`src/rtl/dmem_arb_pkg.sv`:
```
// Shared types and helpers for the data-memory arbiter.
// The fairness feature is enabled by defining DMEM_ARB_FAIRNESS_EN.
package dmem_arb_pkg;

    typedef enum logic [1:0] {
        S_PIPE      = 2'd0,
        S_DBG_ISSUE = 2'd1,
        S_DBG_WAIT  = 2'd2,
        S_DBG_RESP  = 2'd3
    } state_t;

    localparam logic [3:0]  WE_ALL         = 4'b1111;
    localparam int unsigned STARVE_MAX_DEF = 8;

    // Byte address to word address; callers keep the low ADDR_W bits.
    function automatic logic [31:0] word_addr(input logic [31:0] byte_addr);
        return {2'b00, byte_addr[31:2]};
    endfunction

endpackage

```
`src/rtl/dmem_arb_age_counter.sv`:
```
// Saturating age counter for a waiting debug request; clear has priority over increment.
// Only instantiated when DMEM_ARB_FAIRNESS_EN is defined.
module dmem_arb_age_counter #(
    parameter int unsigned STARVE_MAX = 8
) (
    input  logic clk,
    input  logic reset,
    input  logic inc,
    input  logic clr,
    output logic at_max
);

    localparam int unsigned W = $clog2(STARVE_MAX + 1);

    logic [W-1:0] cnt_q;

    always_ff @(posedge clk) begin
        if (reset || clr) begin
            cnt_q <= '0;
        end else if (inc && !at_max) begin
            cnt_q <= cnt_q + W'(1);
        end
    end

    assign at_max = (cnt_q == W'(STARVE_MAX));

endmodule

```
`src/rtl/dmem_arbiter.sv`:
```
// Shares the data-memory port between the MEM stage (priority) and the debug unit.
// Optional fairness guard against debug starvation: define DMEM_ARB_FAIRNESS_EN.
module dmem_arbiter
    import dmem_arb_pkg::*;
#(
    parameter int unsigned B          = 32,
    parameter int unsigned ADDR_W     = 10,
    parameter int unsigned RD_LAT     = 1,
    parameter int unsigned STARVE_MAX = STARVE_MAX_DEF
) (
    input  logic              clk,
    input  logic              reset,
    input  logic              pipe_req,
    input  logic              pipe_we,
    input  logic [B-1:0]      pipe_addr,
    input  logic [B-1:0]      pipe_wdata,
    input  logic              pipe_halt,
    output logic              pipe_stall,
    input  logic              dbg_req,
    input  logic              dbg_we,
    input  logic [B-1:0]      dbg_addr,
    input  logic [B-1:0]      dbg_wdata,
    output logic              dbg_ack,
    output logic [B-1:0]      dbg_rdata,
    output logic              mem_en,
    output logic [3:0]        mem_we,
    output logic [ADDR_W-1:0] mem_addr,
    output logic [B-1:0]      mem_wdata,
    input  logic [B-1:0]      mem_rdata
);

    // Last value of the wait counter before the read data is due.
    localparam logic [1:0] WAIT_LAST = (RD_LAT > 1) ? 2'(RD_LAT - 2) : 2'd0;

    state_t              state_q, state_d;
    logic [1:0]          wait_q, wait_d;
    logic                dbg_we_q;
    logic [ADDR_W-1:0]   dbg_addr_q;
    logic [B-1:0]        dbg_wdata_q;
    logic [B-1:0]        dbg_rdata_q;
    logic [ADDR_W-1:0]   pipe_word;
    logic [ADDR_W-1:0]   dbg_word;
    logic                preq;
    logic                force_req;
    logic                force_act;
    logic                grant_dbg;

    assign preq      = pipe_req & ~pipe_halt;
    assign force_act = force_req & dbg_req;
    assign grant_dbg = (state_q == S_PIPE) & dbg_req & (~preq | force_req);
    assign pipe_word = ADDR_W'(word_addr(32'(pipe_addr)));
    assign dbg_word  = ADDR_W'(word_addr(32'(dbg_addr)));

`ifdef DMEM_ARB_FAIRNESS_EN
    dmem_arb_age_counter #(
        .STARVE_MAX(STARVE_MAX)
    ) u_age_counter (
        .clk   (clk),
        .reset (reset),
        .inc   ((state_q == S_PIPE) & dbg_req & preq),
        .clr   (grant_dbg),
        .at_max(force_req)
    );
`else
    assign force_req = 1'b0;
`endif

    assign pipe_stall = preq & ((state_q != S_PIPE) | force_act);
    assign dbg_ack    = (state_q == S_DBG_RESP);
    // Read data goes straight through during the ack cycle, then the captured copy is held.
    assign dbg_rdata  = (dbg_ack && !dbg_we_q) ? mem_rdata : dbg_rdata_q;

    always_comb begin
        state_d   = state_q;
        wait_d    = wait_q;
        mem_en    = 1'b0;
        mem_we    = 4'b0000;
        mem_addr  = dbg_addr_q;
        mem_wdata = dbg_wdata_q;
        unique case (state_q)
            S_PIPE: begin
                mem_addr  = pipe_word;
                mem_wdata = pipe_wdata;
                mem_en    = preq & ~force_act;
                mem_we    = {4{preq & pipe_we & ~force_act}};
                if (grant_dbg) begin
                    state_d = S_DBG_ISSUE;
                end
            end
            S_DBG_ISSUE: begin
                mem_en  = 1'b1;
                mem_we  = dbg_we_q ? WE_ALL : 4'b0000;
                wait_d  = 2'd0;
                state_d = (dbg_we_q || RD_LAT <= 1) ? S_DBG_RESP : S_DBG_WAIT;
            end
            S_DBG_WAIT: begin
                if (wait_q == WAIT_LAST) begin
                    state_d = S_DBG_RESP;
                end else begin
                    wait_d = wait_q + 2'd1;
                end
            end
            S_DBG_RESP: begin
                state_d = S_PIPE;
            end
            default: begin
                state_d = S_PIPE;
            end
        endcase
    end

    always_ff @(posedge clk) begin
        if (reset) begin
            state_q     <= S_PIPE;
            wait_q      <= 2'd0;
            dbg_we_q    <= 1'b0;
            dbg_addr_q  <= '0;
            dbg_wdata_q <= '0;
            dbg_rdata_q <= '0;
        end else begin
            state_q <= state_d;
            wait_q  <= wait_d;
            if (grant_dbg) begin
                dbg_we_q    <= dbg_we;
                dbg_addr_q  <= dbg_word;
                dbg_wdata_q <= dbg_wdata;
            end
            if (state_q == S_DBG_RESP && !dbg_we_q) begin
                dbg_rdata_q <= mem_rdata;
            end
        end
    end

endmodule
```
`config.mk`:
```
export PLATFORM = asap7
export DESIGN_NAME = dmem_arbiter
export DESIGN_NICKNAME = d
export VERILOG_FILES = /design/src/rtl/dmem_arb_pkg.sv /design/src/rtl/dmem_arb_age_counter.sv /design/src/rtl/dmem_arbiter.sv
export SDC_FILE = /design/constraint.sdc
export NUM_CORES = 1
export LEC_CHECK = 0
export ABC_AREA = 0
export BUFFER_PORTS_ARGS = -buffer_cell BUFx4_ASAP7_75t_R
export CORE_ASPECT_RATIO = 0.5
export CORE_MARGIN = 2
export CORE_UTILIZATION = 50
export CORNER = BC
export DETAILED_ROUTE_END_ITERATION = 7
export HOLD_SLACK_MARGIN = 8.0
export PLACE_DENSITY = 0.87
export SLEW_MARGIN = 20
export SYNTH_ARGS = -nofsm -noshare
export SYNTH_HDL_FRONTEND = slang
export SYNTH_SLANG_ARGS = --single-unit
```
`constraint.sdc`:
```
# times in ps, capacitances in fF
create_clock -name clk -period 370 [get_ports clk]
set_clock_uncertainty 20 [all_clocks]
set_input_delay 18.5 -clock clk [delete_from_list [all_inputs] [get_ports clk]]
set_output_delay 18.5 -clock clk [all_outputs]
set_load 1 [all_outputs]
```
# Yosys cells after proc, flatten, opt, wreduce, memory -nomap -nowiden
# Index checks and enable logic that the tools add are counted.
# classes
eq_ne	6
reduce_logical	8
n_mux	11
bitwise	7
addsub	1
# op_table
cell	count
$mux 32	2
$mux 10	1
$pmux 2 s4	1
$pmux 4 s2	1
$mux 2	3
$ne 2x2->1 const B	3
$and 1x1->1	5
$eq 2x2->1 const B	2
$logic_not 2->1	2
$mux 4	1
$pmux 2 s2	1
$reduce_and 2->1	2
$reduce_bool 2->1	2
$add 2x1->2 const B	1
$eq 2x1->1 const B	1
$not 1->1	2
$pmux 1 s2	1
$logic_and 1x1->1	1
$logic_not 1->1	1
# totals
wordCells	39
output_inout_bits	81
regBits	79
input_bits	167

# Depth between registers and ports, before layout
# Gate-level depths: netlist of run 1.
# depth
word_depth	6
depth_mapped	6
ltp_nobuf	4

# Least setup slack after synthesis of run 1
# Ideal clock, no wire load.
# synth_timing
kind	flip-flop to output port
from	register state_q[0]
to	output port dbg_rdata[0]
path_stages_with_launch	6
setup_slack_ps	190.7
required_time_ps	331.5
t_arrival_ps	140.8
n_path_buf	1
cell_sequence	DFFHQNx1 -> NOR2x1 -> AND2x4 -> BUFx3 -> NOR2x1 -> OR2x2
# synth_between
elab_chain_len	3
# synth_rtl
element	line	rtl
from (decl)	dmem_arbiter.sv:35	state_t state_q, state_d;
from (signal assigned)	dmem_arbiter.sv:121	state_q <= state_d;
$eq 2x2->1	dmem_arbiter.sv:69	assign dbg_ack = (state_q == S_DBG_RESP);
$logic_and 1x1->1	dmem_arbiter.sv:71	assign dbg_rdata = (dbg_ack && !dbg_we_q) ? mem_rdata : dbg_rdata_q;
$mux 32	--	
to (decl)	dmem_arbiter.sv:24	output logic [B-1:0] dbg_rdata,
# Every way passes these cells.

# Worst setup path in the final report of run 1
# layout_timing
from	register state_q[0]
to	output port mem_wdata[23]
# layout_between
elab_chain_len	2
# layout_rtl
element	line	rtl
$logic_not 2->1	dmem_arbiter.sv:80	unique case (state_q)
$mux 32	dmem_arbiter.sv:80	
to (decl)	dmem_arbiter.sv:28	output logic [B-1:0] mem_wdata,
# Every way passes these cells.

==> results of run 1 <==
[power by group through the flow]
stage | logic [mW] | clock network [mW] | registers (mW)
floorplan | 0.260 | 0 | 0.409
global placement | 0.385 | 0 | 0.415
detailed placement | 0.388 | 0 | 0.415
CTS | 0.434 | 0.220 | 0.403
global route | 0.480 | 0.227 | 0.406
finish | 0.463 | 0.218 | 0.405
[sequential cells by signal, summed over array words and instances (netlist names)]
signal	flops
dbg_addr_q	10
dbg_rdata_q	32
dbg_wdata_q	32
dbg_we_q	1
state_q	2
wait_q	2
[worst max-delay path: stages (launching register included)]
cell and delay [ps]:
DFFHQNx1 74, AND2x4 67, NOR2x1 20, AO21x1 20, BUFx4 20
[through the flow]
step	util, %	hold WS [ps]	total power [mW]	instances
finish	86.1	11.9	1.09	917
global placement	69.4	26.4	0.800	673
floorplan	-	9.58	0.668	453
CTS	80.1	-19.3	1.06	826
global route	86.1	10.3	1.11	917
detailed placement	69.4	26.5	0.803	673
[routing by layer]
layer  GRT usage [%]  vias to the layer above  part of all wire (%)
M1                 -                     2335                     -
M2              15.9                     3016                    31
M3              18.5                      477                    50
M4              4.26                      156                    11
M5              5.08                        0                   8.8
M6                 0                        0                     0
M7                 0                        -                     0
[cell usage in the layout (no fill, tap or decap), types with 4 or more instances in the layout]
cell      instances
BUFx2           230
BUFx4           212
DFFHQNx1         79
NOR2x1           77
NAND2x1          44
OA211x2          44
AO21x1           42
AND3x1           38
OA21x2           36
OR2x2            33
INVx1             8
AND2x2            4
[worst paths after layout]
kind,startpoint,to,slack [ps],cells after the start
setup / recovery,state_q[0],mem_wdata[23],57,4
hold / removal,dbg_wdata[28],dbg_wdata_q[28],12,5
setup reg to reg,state_q[0],dbg_wdata_q[2],81,6
hold reg to reg,dbg_rdata_q[4],dbg_rdata_q[4],31,2
[area by class of cell]
type                       count  area (sq um)
clock buffer                  13          1.57
tap                           54          1.57
sequential                    79          23.0
fill                         415          15.4
multi-input combinational    325          30.7
inverter                       8         0.350
timing repair buffer         436          37.9
clock inverter                 2         0.146
[logic make-up (layout without fill, tap and decap cells)]
family,Yosys count,after routing,share of synthesized area (%)
XOR/XNOR,1,1,0.277
flip-flops,79,79,39.7
AO/OA/AOI/OAI,126,126,22.5
AND/OR/NAND/NOR,198,198,30.1
buffers and inverters,49,459,7.37
==> key figures, run 1 <==
Timing
  • Fmax: 3190 MHz
  • Max-slew headroom: 48.2%
  • RSZ-0062 raised after global routing: no
  • Min cycle time layout: 313 ps
  • Worst-Margin Slew: 166 ps
  • PnR worst setup slack: 57.0 ps
  • Final Hold Viols: 0
  • Final setup fails: 0
  • Setup TNS: 0 ps
  • Tcrit/Tclk final: between 80% and 90%
  • Fin. max-slew vios: 0

Placement
  • GP Congestion: 0.546
  • Placement-stage cell area: 76.8 sq um
  • HPWL after detailed placement: 1140 um
  • Place WS: 119 ps
  • I/O Buffers: 203

Floorplan
  • Die Ht: between 10 and 15 um
  • Row cnt: 27
  • Initial Util: 52.4%
  • Core Area: 111 sq um
  • Io pins: 248
  • Die Area: approximately 220 sq um
  • Die width: 19.2 um

Final layout
  • # nets final: approximately 1000
  • Fin area: approximately 95 sq um
  • Share of cells above drive strength 1: 66.3%
  • Number of diodes: 0
  • Layout area overhead: 64.3%

Drt
  • Drt total wl: about 1900 um
  • WL/cell: 2.09 um
  • DRT M2 WL: 590 um
  • Antenna Nets Post-Route: 0
  • DRT Pass-1 Iters: 4
  • Vias: 5984
  • Detail Route M4 WL: between 200 and 250 um
  • Detailed router's first-iteration violation count: between 100 and 150
  • Vias per cell: around 6.5
  • WL M3: roughly 960 um
  • DRC: 0

Clocking
  • Latest clock arrival within the worst-skew pair: roughly 47 ps
  • # hold bufs at CTS: 138
  • Largest buffer count on any clock path: 2
  • Clock Sinks: 79
  • CTS tree: done
  • Post-CTS sizing: 0
  • Setup repair bufs after CTS: 0
  • TritonCTS Buffers: 9
  • H-tree levels: 3
  • Clock root buffer master: BUFx4
  • Reg clk slew, reported paths: 18 ps

Logic synthesis
  • Top cells by area, synth: DFFHQNx1 40%, NOR2x1 12%, OA211x2 8.9%, NAND2x1 6.6%, AO21x1 6.3%
  • Synthesized area per cell: between 0.1 and 0.15 sq um
  • Distinct cells, synth: 19
  • Syn Nets: 620
  • Post-synth top area share: 39.7%
  • Cells after Synth: 453
  • Cell taking the most area after synthesis: DFFHQNx1
  • Sequential fraction of the synthesis area: approximately two fifths
  • Asr flop ratio synth: 0%
  • Flops & latches, synth: slightly below 80
  • Post-synth top cells: 79 x DFFHQNx1, 77 x NOR2x1, 44 x NAND2x1, 44 x OA211x2, 42 x AO21x1
  • Post-Syn Area: 58.0 sq um
  • Ys Warns: 1
  • Top FF cell, synth: DFFHQNx1
  • Count leader, synth: DFFHQNx1

Power
  • Clk pwr share: between 20% and 30%
  • Pwr/cell area: 11400 nW/um^2
  • Sw Ratio: 29.7%
  • Sw Pwr: 0.322 mW
  • Leakage: 63.8 nW
  • Combinational power share: a little over two fifths
  • Worst vdd ir: 0.00488 V
  • Flop pwr share: 37.3%
  • Internal: around 0.76 mW

GRT
  • First-pass GRT wire length: 2610 um
  • Vias in the first global route: 5270
  • Pin count of the biggest net entering global routing: 84
  • Grt ovf: 0
  • GRT Util Overall: 8.95%

Critical path
  • WP data required: 332 ps
  • Startpoint types: flip-flop
  • Critical Path End Type: primary output
  • Worst EP arrival: 275 ps
  • Setup CP Type: flip-flop to primary output
  • CP Max Fanout: 83

Min path
  • HP Class: input pin to flip-flop

Outcome
  • Status: completed

Run
  • Max-cap viol count: 0
No activity file was read; power rests on OpenSTA's default activity.
==> inputs of run 2 (changes only) <==
Settings changed: CORE_UTILIZATION 50 to 47, PLACE_DENSITY 0.87 to 0.83.
Clock period 370 ps to 310 ps, I/O delays scaled along.
==> key figures, run 2 (same netlist as run 1, synthesis figures left out) <==
Timing
  • Setup TNS: 0 ps (unchanged)
  • Fmax: between 3000 and 4000 MHz
  • Min cycle time layout: roughly 300 ps
  • Final Hold Viols: 0 (unchanged)
  • Tcrit/Tclk final: a little over nine tenths
  • Worst-Margin Slew: 103 ps (was 166 ps)
  • Final setup fails: 0 (unchanged)
  • RSZ-0062 raised after global routing: no (unchanged)
  • Max-slew headroom: 67.7% (was 48.2%)
  • Fin. max-slew vios: 0 (unchanged)

Clocking
  • CTS tree: done (unchanged)
  • Setup repair bufs after CTS: 0 (unchanged)
  • Clock Sinks: 79 (unchanged)
  • Clock root buffer master: BUFx4 (unchanged)
  • Largest buffer count on any clock path: 2 (unchanged)
  • Reg clk slew, reported paths: 18 ps (about the same)
  • TritonCTS Buffers: 9 (unchanged)
  • H-tree levels: 3 (unchanged)
  • Latest clock arrival within the worst-skew pair: 47 ps (about the same)

Critical path
  • FF-to-FF setup slack: 48 ps (was 81 ps)
  • Setup CP Type: flip-flop to primary output (unchanged)
  • WP data required: 275 ps (was 332 ps)
  • Critical Path End Type: primary output (unchanged)
  • Worst EP arrival: 264 ps (was 275 ps)
  • CP Max Fanout: 47 (was 83)
  • R2R Path End: dbg_wdata_q[21] (was dbg_wdata_q[2])
  • Startpoint types: flip-flop (unchanged)
  • RR Startpoint: state_q[1] (was state_q[0])
  • Reg2Reg Depth: 6 (unchanged)

Final layout
  • Most frequent cells in the layout: 261 x BUFx2, 212 x BUFx4, 79 x DFFHQNx1 (was 230 x BUFx2, 212 x BUFx4, 79 x DFFHQNx1)
  • Largest registers: dbg_rdata_q x32, dbg_wdata_q x32, dbg_addr_q x10 (unchanged)
  • Post-route insts no fill: 958 (was 917)
  • Number of diodes: 0 (unchanged)
  • Most common cell after layout, fill and taps aside: BUFx2 (unchanged)
  • # nets final: 1064 (was 1026)
  • Layout area overhead: 70.6% (was 64.3%)
  • Fin area: 98.9 sq um (was 95.2 sq um)
  • Share of cells above drive strength 1: 67.7% (was 66.3%)

Min path
  • Hold path start: dbg_wdata[30] (was dbg_wdata[28])
  • Hold path endpoint: dbg_wdata_q[30] (was dbg_wdata_q[28])
  • Hold Path Stages: 5 (unchanged)
  • HP Class: input pin to flip-flop (unchanged)

GRT
  • Grt ovf: 0 (unchanged)
  • GRT Util Overall: 8.44% (was 8.95%)
  • First-pass GRT wire length: 2580 um (was 2610 um)
  • Pin count of the biggest net entering global routing: 48 (was 84)
  • Vias in the first global route: 5312 (was 5270)

Power
  • Leakage: 66.6 nW (was 63.8 nW)
  • Pwr Total: 1.38 mW (was 1.09 mW)
  • Worst vdd ir: 0.00693 V (was 0.00488 V)
  • Pwr/cell area: 14000 nW/um^2 (was 11400 nW/um^2)

Placement
  • HPWL after detailed placement: 1180 um (was 1140 um)
  • I/O Buffers: 203 (unchanged)
  • Cell total after placement: 683 (was 673)
  • Placement-stage cell area: 77.7 sq um (was 76.8 sq um)
  • GP Congestion: 0.549 (was 0.546)

Outcome
  • Status: completed (unchanged)

Drt
  • WL/cell: 2.06 um (was 2.09 um)
  • Drt total wl: 1980 um (was 1920 um)
  • Vias: 6115 (was 5984)
  • Antenna Nets Post-Route: 0 (unchanged)
  • DRT Pass-1 Iters: 4 (unchanged)
  • Detailed router's first-iteration violation count: 102 (was 111)
  • DRC: 0 (unchanged)
  • Vias per cell: 6.38 (was 6.53)

Floorplan
  • Die Ht: 11.9 um (was 11.6 um)
  • Core Area: 118 sq um (was 111 sq um)
  • Die Area: 234 sq um (was 223 sq um)
  • Initial Util: 49.1% (was 52.4%)
  • Die width: 19.7 um (was 19.2 um)
  • Row cnt: 28 (was 27)
  • Io pins: 248 (unchanged)

Run
  • Max-cap viol count: 0 (unchanged)
[run 2: where the power goes]
part	leakage, nW	switching, mW	internal (mW)
Sequential	12.9	0.0352	0.445
Combinational	51.6	0.222	0.349
Clock	2.04	0.144	0.189
Total	66.6	0.401	0.983
[run 2: routing by layer]
metal  wire length [um]  up-vias  share of wire, %  track usage [%]
M7                    0        -                 0                0
M5                  176        0               8.9             4.54
M1                    -     2412                 -                -
M6                    0        0                 0                0
M3                 1020      436                51             18.3
M4                  190      166               9.6             3.79
M2                  592     3101                30             14.6
[run 2: area by class of cell]
type,count,area [sq um]
well taps,56,1.63
inverters,8,0.350
fillers,450,19.1
clock buffers,14,2.17
flip-flops and latches,79,23.0
multi-input cells,325,30.7
clock inverters,2,0.175
repair buffers,474,40.9
[run 2: worst max-delay path by stage]
stage	start	to	slack, ps
3_5_place_dp	state_q[1]	dbg_wdata_q[24]	66
6_report	state_q[1]	mem_wdata[10]	11
5_1_grt	state_q[1]	mem_wdata[10]	6
2_1_floorplan	state_q[0]	dbg_wdata_q[0]	132
4_1_cts	state_q[1]	mem_wdata[12]	22
3_3_place_gp	state_q[1]	dbg_wdata_q[12]	68
[run 2: metrics by stage]
| stage | utilization, % | hold slack [ps] | setup WS, ps |
|---|---|---|---|
| after floorplan | - | 6.58 | 132 |
| after global placement | 65.8 | 23.4 | 67.8 |
| after detailed placement | 65.8 | 23.5 | 65.9 |
| after CTS | 76.5 | -23.9 | 21.7 |
| after global routing | 83.8 | 7.71 | 5.78 |
| final | 83.8 | 9.51 | 10.7 |
[run 2: repair_timing]
action | in CTS | in global routing
endpoints found under the hold margin | 76 | 60
hold buffers | 141 | 118
resized for setup | 0 | 0
[run 2: worst max-delay path: stages (launching register included)]
cell      delay, ps
DFFHQNx1         71
AND2x4           44
BUFx3            34
NOR2x1           11
AO21x1           17
BUFx4            19
==> inputs of run 3 (changes only) <==
Settings changed: SETUP_SLACK_MARGIN from default to 20.0.
==> key figures, run 3 (same netlist as run 1, synthesis figures left out) <==
Power
  • Clk pwr share: 24.1% (about the same)
  • Flop pwr share: 34.7% (about the same)
  • Worst vdd ir: 0.00675 V (was 0.00693 V)
  • Sw Ratio: 29.0% (about the same)
  • Pwr/cell area: 14000 nW/um^2 (about the same)
  • Internal: 0.983 mW (about the same)
  • Sw Pwr: 0.402 mW (was 0.401 mW)
  • Combinational power share: 41.2% (about the same)
  • Leakage: 66.6 nW (about the same)

Final layout
  • Layout area overhead: 70.7% (was 70.6%)
  • Largest registers: dbg_rdata_q x32, dbg_wdata_q x32, dbg_addr_q x10 (unchanged)
  • Register Area: 23.1 sq um (was 23.0 sq um)
  • # fillers: 453 (was 450)
  • Most frequent cells in the layout: 261 x BUFx2, 212 x BUFx4, 78 x DFFHQNx1 (was 261 x BUFx2, 212 x BUFx4, 79 x DFFHQNx1)
  • Number of diodes: 0 (unchanged)
  • Most common cell after layout, fill and taps aside: BUFx2 (unchanged)
  • Share of cells above drive strength 1: 67.8% (was 67.7%)
  • Post-layout util: 83.9% (was 83.8%)
  • Area of the multi-input gates: 30.7 sq um (about the same)
  • Post-route insts no fill: 958 (unchanged)
  • # nets final: 1064 (unchanged)

Clocking
  • TritonCTS Buffers: 9 (unchanged)
  • Clock Sinks: 79 (unchanged)
  • H-tree levels: 3 (unchanged)
  • Latest clock arrival within the worst-skew pair: 47 ps (about the same)
  • CTS tree: done (unchanged)
  • Clock root buffer master: BUFx4 (unchanged)
  • Setup repair bufs after CTS: 0 (unchanged)
  • Largest buffer count on any clock path: 2 (unchanged)
  • Reg clk slew, reported paths: 19 ps (was 18 ps)

Floorplan
  • Initial Util: 49.1% (unchanged)
  • Die Area: 234 sq um (unchanged)
  • Die Ht: 11.9 um (unchanged)
  • Row cnt: 28 (unchanged)
  • Core Area: 118 sq um (unchanged)
  • Die width: 19.7 um (unchanged)
  • Io pins: 248 (unchanged)

Placement
  • GP Congestion: 0.549 (unchanged)
  • HPWL after detailed placement: 1180 um (unchanged)
  • Cell total after placement: 683 (unchanged)
  • I/O Buffers: 203 (unchanged)

Outcome
  • Status: completed (unchanged)

Min path
  • Hold path start: dbg_wdata[30] (unchanged)
  • HP Class: input pin to flip-flop (unchanged)

Critical path
  • WP data required: 275 ps (about the same)
  • Setup CP Type: flip-flop to primary output (unchanged)
  • CP Max Fanout: 47 (unchanged)
  • Critical Path End Type: primary output (unchanged)
  • RR Startpoint: state_q[1] (unchanged)
  • Setup crit start: state_q[1] (unchanged)
  • Worst EP arrival: 256 ps (was 264 ps)
  • Startpoint types: flip-flop (unchanged)

Timing
  • Final Hold Viols: 0 (unchanged)
  • Min cycle time layout: 292 ps (was 299 ps)
  • Setup TNS: 0 ps (unchanged)
  • Worst-Margin Slew: 106 ps (was 103 ps)
  • Tcrit/Tclk final: 94.1% (was 96.6%)
  • Final setup fails: 0 (unchanged)
  • Fmax: 3430 MHz (was 3340 MHz)
  • Fin. max-slew vios: 0 (unchanged)
  • RSZ-0062 raised after global routing: no (unchanged)
  • Max-slew headroom: 66.8% (was 67.7%)

GRT
  • Grt ovf: 0 (unchanged)
  • Pin count of the biggest net entering global routing: 48 (unchanged)
  • Vias in the first global route: 5312 (unchanged)
  • GRT Util Overall: 8.44% (unchanged)
  • First-pass GRT wire length: 2580 um (unchanged)

Drt
  • Drt total wl: 1980 um (about the same)
  • Vias: 6237 (was 6115)
  • Detailed router's first-iteration violation count: 112 (was 102)
  • Antenna Nets Post-Route: 0 (unchanged)
  • DRT Pass-1 Iters: 3 (was 4)
  • Vias per cell: 6.51 (was 6.38)
  • DRC: 0 (unchanged)
  • WL/cell: 2.06 um (about the same)

Run
  • Max-cap viol count: 0 (unchanged)
## run 3: changes by cell type in the layout (fill, tap and decap cells not counted)
| cell | change |
|---|---|
| AND2x4 | -1 |
| DFFHQNx1 | -1 |
| DFFHQNx2 | +1 |
| AND2x6 | +1 |
## run 3: cell type report
| type | instances | share of cell area, % |
|---|---|---|
| inverters | 8 | 0.354 |
| multi-input cells | 325 | 31.0 |
| repair buffers | 474 | 41.3 |
| clock buffers | 14 | 2.20 |
| clock inverters | 2 | 0.177 |
| well taps | 56 | 1.65 |
| flip-flops and latches | 79 | 23.3 |
## run 3: per-stage QoR
stage / setup slack (ps) / hold slack, ps / area (sq um) / total power, mW
2_1_floorplan: 132 / 6.58 / 58.0 / 0.798
3_3_place_gp: 67.8 / 23.4 / 77.7 / 0.965
3_5_place_dp: 65.9 / 23.5 / 77.7 / 0.968
4_1_cts: 21.7 / -23.9 / 90.3 / 1.34
5_1_grt: 12.4 / 7.52 / 99.0 / 1.42
6_report: 18.2 / 9.03 / 99.0 / 1.38
## run 3: what timing repair did
item	CTS	global route
endpoints found under the hold margin	76	60
endpoints found under the setup margin	0	43
hold buffers	141	118
gates resized for setup	0	2
## run 3: path summary, 6_finish.rpt
check | cells after the start | slack, ps | endpoint
setup / recovery | 5 | 18 | mem_wdata[10]
setup reg to reg | 6 | 62 | dbg_addr_q[0]
hold / removal | 5 | 9 | dbg_wdata_q[30]
hold reg to reg | 2 | 31 | dbg_rdata_q[4]
## run 3: power by group through the flow
stage          logic, mW  clock network, mW  registers [mW]
2_1_floorplan      0.310                  0           0.488
3_3_place_gp       0.472                  0           0.493
6_report           0.571              0.334           0.480
4_1_cts            0.530              0.333           0.479
5_1_grt            0.592              0.343           0.483
3_5_place_dp       0.474                  0           0.494
## run 3: critical path, cell delays in order (launching register included)
cell	delay [ps]
DFFHQNx2	64
AND2x4	41
BUFx3	38
NOR2x1	12
AO21x1	13
BUFx4	18
## run 3: layer usage
metal | up-vias | GRT usage [%] | wire length (um)
M1 | 2412 | - | -
M2 | 3194 | 14.6 | 594
M3 | 465 | 18.3 | 996
M4 | 166 | 3.79 | 199
M5 | 0 | 4.54 | 187
M6 | 0 | 0 | 0
M7 | - | 0 | 0
